==> config.mk <==
export PLATFORM = asap7
export DESIGN_NAME = alu_useq
export DESIGN_NICKNAME = d
export VERILOG_FILES = /design/src/rtl/alu_useq.sv
export SDC_FILE = /design/constraint.sdc
export NUM_CORES = 1
export LEC_CHECK = 0
export CAP_MARGIN = 20
export CORE_MARGIN = 2
export CORE_UTILIZATION = 50
export CORNER = WC
export CTS_BUF_LIST = BUFx2_ASAP7_75t_R BUFx4_ASAP7_75t_R BUFx8_ASAP7_75t_R
export DETAILED_ROUTE_END_ITERATION = 16
export DONT_BUFFER_PORTS = 1
export GPL_ROUTABILITY_DRIVEN = 0
export PLACE_DENSITY = 0.7
export SLEW_MARGIN = 15
export SYNTH_ARGS = -nofsm -noshare
export SYNTH_HDL_FRONTEND = slang
export SYNTH_SLANG_ARGS = --single-unit
==> constraint.sdc <==
# times in ps, capacitances in fF
create_clock -name clk -period 370 [get_ports clk]
set_clock_uncertainty 5 [all_clocks]
set_input_delay 37 -clock clk [delete_from_list [all_inputs] [get_ports clk]]
set_output_delay 37 -clock clk [all_outputs]
set_load 2 [all_outputs]
==> src/rtl/alu_useq.sv <==
// alu_useq: micro-sequencer issuing ALU rs/ws select codes for one operation
module alu_useq #(
  parameter int EXEC_CYCLES = 1
) (
  input  logic       clk,
  input  logic       rst,
  input  logic       cmd_valid,
  output logic       cmd_ready,
  input  logic [1:0] cmd_nops,
  input  logic       cmd_wres,
  input  logic       cmd_wflg,
  input  logic       hold,
  output logic [1:0] rs,
  output logic [1:0] ws,
  output logic       busy,
  output logic       done
);
  typedef enum logic [2:0] {IDLE, LOAD, EXEC, WRES, WFLG, DONE} state_t;
  localparam logic [3:0] LAST = 4'(EXEC_CYCLES - 1);
  state_t     state_q, state_d;
  logic [1:0] idx_q, idx_d, nops_q, nops_d;
  logic [3:0] cnt_q, cnt_d;
  logic       wres_q, wres_d, wflg_q, wflg_d;
  // outputs decode the registered state; hold masks bus selects, reset masks everything
  assign cmd_ready = ~rst & (state_q == IDLE);
  assign busy      = ~rst & (state_q != IDLE);
  assign done      = ~rst & (state_q == DONE);
  assign rs        = (rst | hold | state_q != LOAD) ? 2'b00 : idx_q;
  assign ws        = (rst | hold) ? 2'b00 : state_q == WRES ? 2'b01 : state_q == WFLG ? 2'b10 : 2'b00;
  // next-state: bus steps advance only without hold, EXEC counts regardless
  always_comb begin
    state_d = state_q;
    idx_d   = idx_q;
    cnt_d   = cnt_q;
    nops_d  = nops_q;
    wres_d  = wres_q;
    wflg_d  = wflg_q;
    case (state_q)
      IDLE: if (cmd_valid) begin
        nops_d  = cmd_nops;
        wres_d  = cmd_wres;
        wflg_d  = cmd_wflg;
        idx_d   = 2'd1;
        state_d = cmd_nops != 2'd0 ? LOAD : EXEC;
      end
      LOAD: if (!hold) begin
        if (idx_q == nops_q) state_d = EXEC;
        else idx_d = idx_q + 2'd1;
      end
      EXEC: if (cnt_q == LAST) begin
        cnt_d   = 4'd0;
        state_d = wres_q ? WRES : wflg_q ? WFLG : DONE;
      end else cnt_d = cnt_q + 4'd1;
      WRES: if (!hold) state_d = wflg_q ? WFLG : DONE;
      WFLG: if (!hold) state_d = DONE;
      default: state_d = IDLE;
    endcase
  end
  // state register with synchronous reset that drops any command in flight
  always_ff @(posedge clk) begin
    if (rst) begin
      state_q <= IDLE;
      idx_q   <= 2'd0;
      cnt_q   <= 4'd0;
      nops_q  <= 2'd0;
      wres_q  <= 1'b0;
      wflg_q  <= 1'b0;
    end else begin
      state_q <= state_d;
      idx_q   <= idx_d;
      cnt_q   <= cnt_d;
      nops_q  <= nops_d;
      wres_q  <= wres_d;
      wflg_q  <= wflg_d;
    end
  end
endmodule

# After elaboration in Yosys (flattened, before gate mapping)
# Cells that the tools add are included.
# totals
register_bits	13
in_bits	8
word_cells	55
# op_classes
addsub	2
eq_ne	14
mux	19
bitwise_logic	6
reduce_logical	8
# op_table
operator	count
two-way mux 3 bit	7
two-way mux 2 bit	8
one-hot mux 3 bit (5 select lines)	1
!= test 2 bit, second input constant	7
equality test 3 x 2 -> 1 bit, second input constant	2
equality test 3 bit, second input constant	2
AND reduction 6 bit	1
adder 4 x 1 -> 4 bit, second input constant	1
zero test 4 bit	1
two-way mux 4 bit	1
one-hot mux 2 bit (2 select lines)	1
AND reduction 4 bit	1
nonzero test 2 bit	2
bitwise AND 1 bit	3
equality test 3 x 1 -> 1 bit, second input constant	1
zero test 3 bit	1
!= test 3 x 1 -> 1 bit, second input constant	1
nonzero test 3 bit	1
adder 2 x 1 -> 2 bit, second input constant	1
equality test 2 bit	1
OR 1 bit	2
AND reduction 2 bit	1
two-way mux 1 bit	1
inverter 1 bit	1

# Depth between registers and ports, before layout
# Gate-level depths: netlist (run 1).
# depth
ltp_word	4
ltp_mapped	7
mapped_depth_nobuf	5

# Worst setup path before layout (run 1)
# Ideal clock, no wire load.
# synth_timing
path_kind	flip-flop to flip-flop
startpoint	reg state_q[1]
endpoint	reg cnt_q[2]
setup_time_ps	28.1
t_arrival_ps	341.9
required_ps	336.9
setup_slack_ps	-5.0
path_stages_with_launch	6
path_buffers	1
synth_period_minus_slack_ps	375.0
cell_sequence	DFFHQNx1 -> BUFx6f -> OR3x1 -> OR3x1 -> XOR2x2 -> AND2x2
# synth_via
elab_chain_len	1
# synth_lines
item	line_no	source
from (decl)	20	state_t state_q, state_d;
from (signal assigned)	69	state_q <= state_d;
equality test 3 x 2 -> 1 bit	38	case (state_q)
to (signal assigned)	71	cnt_q <= cnt_d;
to (decl)	22	logic [3:0] cnt_q, cnt_d;
# No other way between the ends.
# A chain may end at the register's enable or synchronous reset.

# Worst setup path after layout (run 1)
# layout_timing
startpoint	reg state_q[2]
endpoint	out ws[0]
# layout_via
elab_chain_len	3
# layout_lines
item	line_no	source
equality test 3 x 2 -> 1 bit	29	assign ws = (rst | hold) ? 2'b00 : state_q == WRES ? 2'b01 : state_q == WFLG ? 2'b10 : 2'b00;
two-way mux 2 bit (2 in series)	29	
to (decl)	14	output logic [1:0] ws,
# No other way between the ends.

==> results of run 1 <==
==> area by class of cell <==
type | instances | area share [%]
sequential | 13 | 24.7
multi-input combinational | 70 | 46.2
timing repair buffer | 32 | 16.7
clock buffer | 4 | 1.90
tap | 34 | 6.47
inverter | 11 | 3.90
==> power by group through the flow <==
stage / Clock [mW] / Sequential [mW] / Combinational (mW)
floorplan: 0 / 0.0548 / 0.0864
global placement: 0 / 0.0558 / 0.0932
detailed placement: 0 / 0.0559 / 0.0934
CTS: 0.0193 / 0.0527 / 0.111
global route: 0.0207 / 0.0533 / 0.120
finish: 0.0194 / 0.0529 / 0.116
==> worst max-delay path: stages, from the launching register on <==
cell and delay, ps:
DFFHQNx1 102, BUFx6f 39, INVx5 11, OR3x1 48, OR3x1 48, INVx2 18
==> logic make-up after synthesis <==
family	after synthesis	synth area share [%]
simple gates	45	33.4
xor+xnor	3	3.88
buf+inv	22	12.4
compound gates	22	19.8
flops	13	30.6
==> through the flow <==
stage          power [mW]  std cells  TNS, ps  area, sq um
3_3_place_gp        0.149        140        0         13.3
4_1_cts             0.183        160        0         15.0
2_1_floorplan       0.141        105        0         12.4
6_report            0.188        164   -0.242         15.3
3_5_place_dp        0.149        140        0         13.3
5_1_grt             0.194        164    -37.2         15.3
==> repair_timing <==
action | in CTS | in global routing
setup buffers | 10 | 5
hold buffers | 6 | 0
pin swaps | 1 | 8
resized for setup | 6 | 4
endpoints found under the hold margin | 8 | 0
endpoints found under the setup margin | 4 | 8
==> layer usage <==
layer / vias to the layer above / share of wire [%]
M6: 0 / 0
M3: 66 / 44
M4: 8 / 16
M5: 0 / 2.4
M7: - / 0
M2: 496 / 37
M1: 406 / -
==> cells in the final DEF (no fill, tap or decap) <==
master	n
INVx5	1
DFFHQNx1	13
AND4x1	4
BUFx2	28
AND2x4	1
AND3x2	2
AO21x1	5
BUFx3	6
AO21x2	1
AND3x1	4
OR3x1	7
AO32x1	2
NAND2x1	10
INVx1	6
AND2x2	3
AND5x1	1
OR4x1	3
XNOR2x2	2
OAI22x1	1
AOI211x1	1
AOI21x1	1
OR2x2	3
INVx2	4
OAI21x1	2
XOR2x2	1
BUFx6f	2
OA21x2	3
NOR2x1	7
OA211x2	6
==> flip-flops by register name, summed over array words and instances, names as in the netlist <==
register	flops
cnt_q	4
idx_q	2
nops_q	2
state_q	3
wflg_q	1
wres_q	1
==> final timing paths <==
check	slack, ps	to	start	depth (start not counted)
max	-0.2	ws[0]	state_q[2]	5
min	13	state_q[0]	rst	3
min reg2reg	105	cnt_q[0]	cnt_q[0]	2
max reg2reg	1	state_q[1]	state_q[1]	5
==> flow_metrics.tcl, run 1 <==
set metrics [dict create \
    dieArea_sq_um 80.6 \
    synthCells 105 \
    relSlewSlack_pct 58.8 \
    hold_viol 0 \
    fmax_mhz 2700 \
    syn_nets 113 \
    regArea_sq_um 3.79 \
    critPathArrivalTime_ps 328 \
    final_antenna_net_count 0 \
    place_hpwl_um 179 \
    p_comb_share_pct 61.5 \
    ys_types 29 \
    layout.nets 139 \
    synthTopCellsByCount "DFFHQNx1, INVx1, NAND2x1" \
    start_kind "register" \
    rsz0062_at_grt "yes" \
    end_kind "output pin" \
    post_drt_wl_per_cell_um 1.52 \
    path_class "register to output pin" \
    synth_ff_type "DFFHQNx1" \
    io_buffers 0 \
    cts_buffer_depth 2 \
    m2_length_um 93 \
    syn_to_final_growth_pct 23.6 \
    busiest_layer "M2" \
    synth_warnings 1 \
    netlist.area_leader.share_pct 30.6 \
    use_m3_pct 7.24 \
    drt_iter0_markers 13 \
    dr.pass1.iters 3 \
    hold_path_class "input pin to register" \
    htree_levels 1 \
    ys_seq_area_share_pct 30.6 \
    cts_root_buf "BUFx2" \
    holdWs_ps 13.2 \
    m4RoutedLength_um 39 \
    cts.clk_slew.worst_paths_ps 36 \
    grt_pass1_wl_um 393 \
    drt-total-wl_um 250 \
    seqPwrFrac_pct 28.2 \
    utilization_pct 67.9 \
    synth_largest_area_cell "DFFHQNx1" \
    critPathRequiredTime_ps 328 \
    yosys-top-cells-area "DFFHQNx1, NAND2x1, OA211x2" \
    fp.dieW_um 8.98 \
    multiInputGateArea_sq_um 7.09 \
    die_h_um 8.98 \
    initial_core_util_pct 54.9 \
    m4_usage_pct 2.64 \
    place_ws_ps 10.1 \
    powerDensity_mw_per_mm2 12300 \
    numCtsBuffers 3 \
    grt_use_m2_pct 7.75 \
    maxCapViolations 0 \
    p_clk_share_pct 10.3 \
    fillers 125 \
    period_share_pct 100 \
    vias_per_cell 5.95 \
    p_switching_mw 0.0697 \
    power.internal_mw 0.118 \
    overflow 0 \
    grt_pass1_vias 922 \
    min_period_ps 370 \
    io_pins 15 \
    switching_share_pct 37.1 \
    synth_most_common_cell "DFFHQNx1" \
    irDropWorstVdd_uv 4180 \
    setup_viol 1 \
    clock_latency_ps 63 \
    rows 17 \
    grtUsageTotal_pct 3.86 \
    m3_length_um 110 \
    drc_errors 0 \
    status "complete, but fails checks" \
    violations "setup timing" \
    grt_max_degree 15 \
    critPathMaxFanout 4 \
    n_antenna_cell 0 \
    vias 976 \
    avgSynthCellArea_sq_um 0.118 \
    setup_slack_ps -0.242 \
    syn-cell-area_sq_um 12.4 \
    drv_slew 0 \
    synth_seq_cells 13 \
    async_flop_share_pct 0 \
    coreArea_sq_um 22.6 \
    p_leak_nw 195 \
    cts_tree "built" \
    clock-sinks 13 \
    drive_above_1_share_pct 48.5 \
    worst_pin_slew_ps 132 \
]
Power figures use the tool's default switching activity.
==> run 2: changes to the inputs <==
--- a/config.mk
+++ b/config.mk
@@ -6,6 +6,7 @@
 export NUM_CORES = 1
 export LEC_CHECK = 0
 export CAP_MARGIN = 20
+export CORE_ASPECT_RATIO = 0.75
 export CORE_MARGIN = 2
 export CORE_UTILIZATION = 50
 export CORNER = WC
==> flow_metrics.tcl, run 2 (synthesis gave the netlist of run 1 again) <==
set metrics [dict create \
    die_h_um 8.31 \
    largest_reg_flops 4 \
    numCtsBuffers 3 \
    use_m3_pct 6.97 \
    cts_tree "built" \
    path_class "register to output pin" \
    io_buffers 0 \
    r2r_cells 7 \
    cts_root_buf "BUFx2" \
    coreArea_sq_um 23.0 \
    place_ws_ps 13.2 \
    fp.dieW_um 9.75 \
    irDropWorstVdd_uv 5780 \
    hold_viol 0 \
    crit_path_cell_trace "BUFx6f, NAND2x2, OR2x2, BUFx6f, OR4x1, INVx2" \
    critPathArrivalTime_ps 341 \
    dr.pass1.iters 2 \
    m4_usage_pct 2.53 \
    p_leak_nw 194 \
    violations "setup timing" \
    path_common_cell "BUFx6f" \
    rows 15 \
    grt_pass1_wl_um 424 \
    worst_pin_slew_ps 139 \
    top_register "cnt_q" \
    mostFrequentLayoutCell "BUFx2" \
    design_area_sq_um 15.0 \
    startpoint "state_q[1]" \
    min_period_ps 383 \
    fillers 126 \
    drc_errors 0 \
    finalPower_mw 0.187 \
    htree_levels 1 \
    place_hpwl_um 182 \
    status "complete, but fails checks" \
    critPathRequiredTime_ps 328 \
    layout.nets 133 \
    grt_pass1_vias 928 \
    period_share_pct 104 \
    fmax_mhz 2610 \
    final_cell_mix "BUFx2, DFFHQNx1, NAND2x1" \
    grtUsageTotal_pct 4.05 \
    busiest_layer "M2" \
    worstReg2RegEnd "state_q[1]" \
    drive_above_1_share_pct 47.6 \
    setup_viol 5 \
    setup_slack_ps -13.5 \
    overflow 0 \
    placed_area_sq_um 13.4 \
    drv_slew 0 \
    grt_use_m2_pct 9.19 \
    powerDensity_mw_per_mm2 12400 \
    cp_num_buf_inv 3 \
    drt-total-wl_um 252 \
    cts.clk_slew.worst_paths_ps 40 \
    vias 984 \
    hold_path_class "input pin to register" \
    cpLargestDelayFamily "simple AND/OR/NAND/NOR gates" \
    rsz0062_at_grt "yes" \
    start_kind "register" \
    io_pins 15 \
    dieArea_sq_um 81.0 \
    cp-endpoint "rs[1]" \
    vias_per_cell 6.39 \
    clock_latency_ps 63 \
    drt_iter0_markers 8 \
    final_antenna_net_count 0 \
    cts_buffer_depth 2 \
    slowest_delay_ps 87 \
    worstReg2RegStart "state_q[0]" \
    cp_slowest_cell "DFFHQNx1" \
    relSlewSlack_pct 56.6 \
    n_antenna_cell 0 \
    rrSetupSlack_ps -8 \
    critPathMaxFanout 3 \
    cp_num_cells 6 \
    grt_max_degree 15 \
    clock-sinks 13 \
    end_kind "output pin" \
    post_drt_wl_per_cell_um 1.64 \
    initial_core_util_pct 54.0 \
    syn_to_final_growth_pct 21.4 \
    top_regs "cnt_q x4, state_q x3" \
    maxCapViolations 0 \
]
-- run 2: cell types whose count changed in the layout (fill, tap and decap cells not counted), sizes merged --
cell	change
BUF	-6
-- run 2: worst min-delay path by stage --
stage,slack [ps],cells past startpoint,to,start
after floorplan,69,2,state_q[0],rst
after global placement,26,1,state_q[0],rst
after detailed placement,27,1,state_q[0],rst
after CTS,10,3,state_q[0],rst
after global routing,13,3,state_q[0],rst
final,12,3,state_q[0],rst
-- run 2: report_power, final --
group	leakage [nW]	internal [mW]	total [mW]	switching (mW)
clock network	3.77	0.00852	0.0195	0.0109
registers	34.7	0.0462	0.0516	0.00538
logic	155	0.0619	0.116	0.0536
-- run 2: cell type report --
type | count | area, sq um | area share (%)
clock buffer | 4 | 0.292 | 1.94
inverter | 11 | 0.583 | 3.88
multi-input combinational | 70 | 7.16 | 47.6
sequential | 13 | 3.79 | 25.2
tap | 30 | 0.875 | 5.81
timing repair buffer | 26 | 2.35 | 15.6
-- run 2: worst min-delay path: cells and delay by family --
family / cells / cell delay, ps
buffers and inverters: 2 / 50
AOI/OAI and AO/OA: 1 / 17
-- run 2: timing repair --
item / in CTS / in global routing
hold buffers: 6 / 0
resized for setup: 12 / 5
pin swaps: 6 / 7
setup buffers: 7 / 0
hold endpoints to repair: 8 / 0
cloned: 0 / 0
setup endpoints to repair: 4 / 12
-- run 2: through the flow --
| step | hold WS [ps] | util [%] | TNS (ps) | std cells |
|---|---|---|---|---|
| after floorplan | 69.1 | - | 0 | 105 |
| after global placement | 26.4 | 58.5 | 0 | 138 |
| after detailed placement | 26.7 | 58.5 | 0 | 138 |
| after CTS | 10.4 | 65.0 | -52.4 | 154 |
| after global routing | 12.5 | 65.5 | -107 | 154 |
| final | 12.4 | 65.5 | -48.1 | 154 |
-- run 2: metal layers --
| metal | routed length, um | up-vias | share of wire, % |
|---|---|---|---|
| M7 | 0 | - | 0 |
| M6 | 0 | 0 | 0 |
| M5 | 5 | 0 | 2.0 |
| M4 | 32 | 8 | 13 |
| M3 | 104 | 64 | 41 |
| M2 | 109 | 518 | 43 |
| M1 | - | 394 | - |
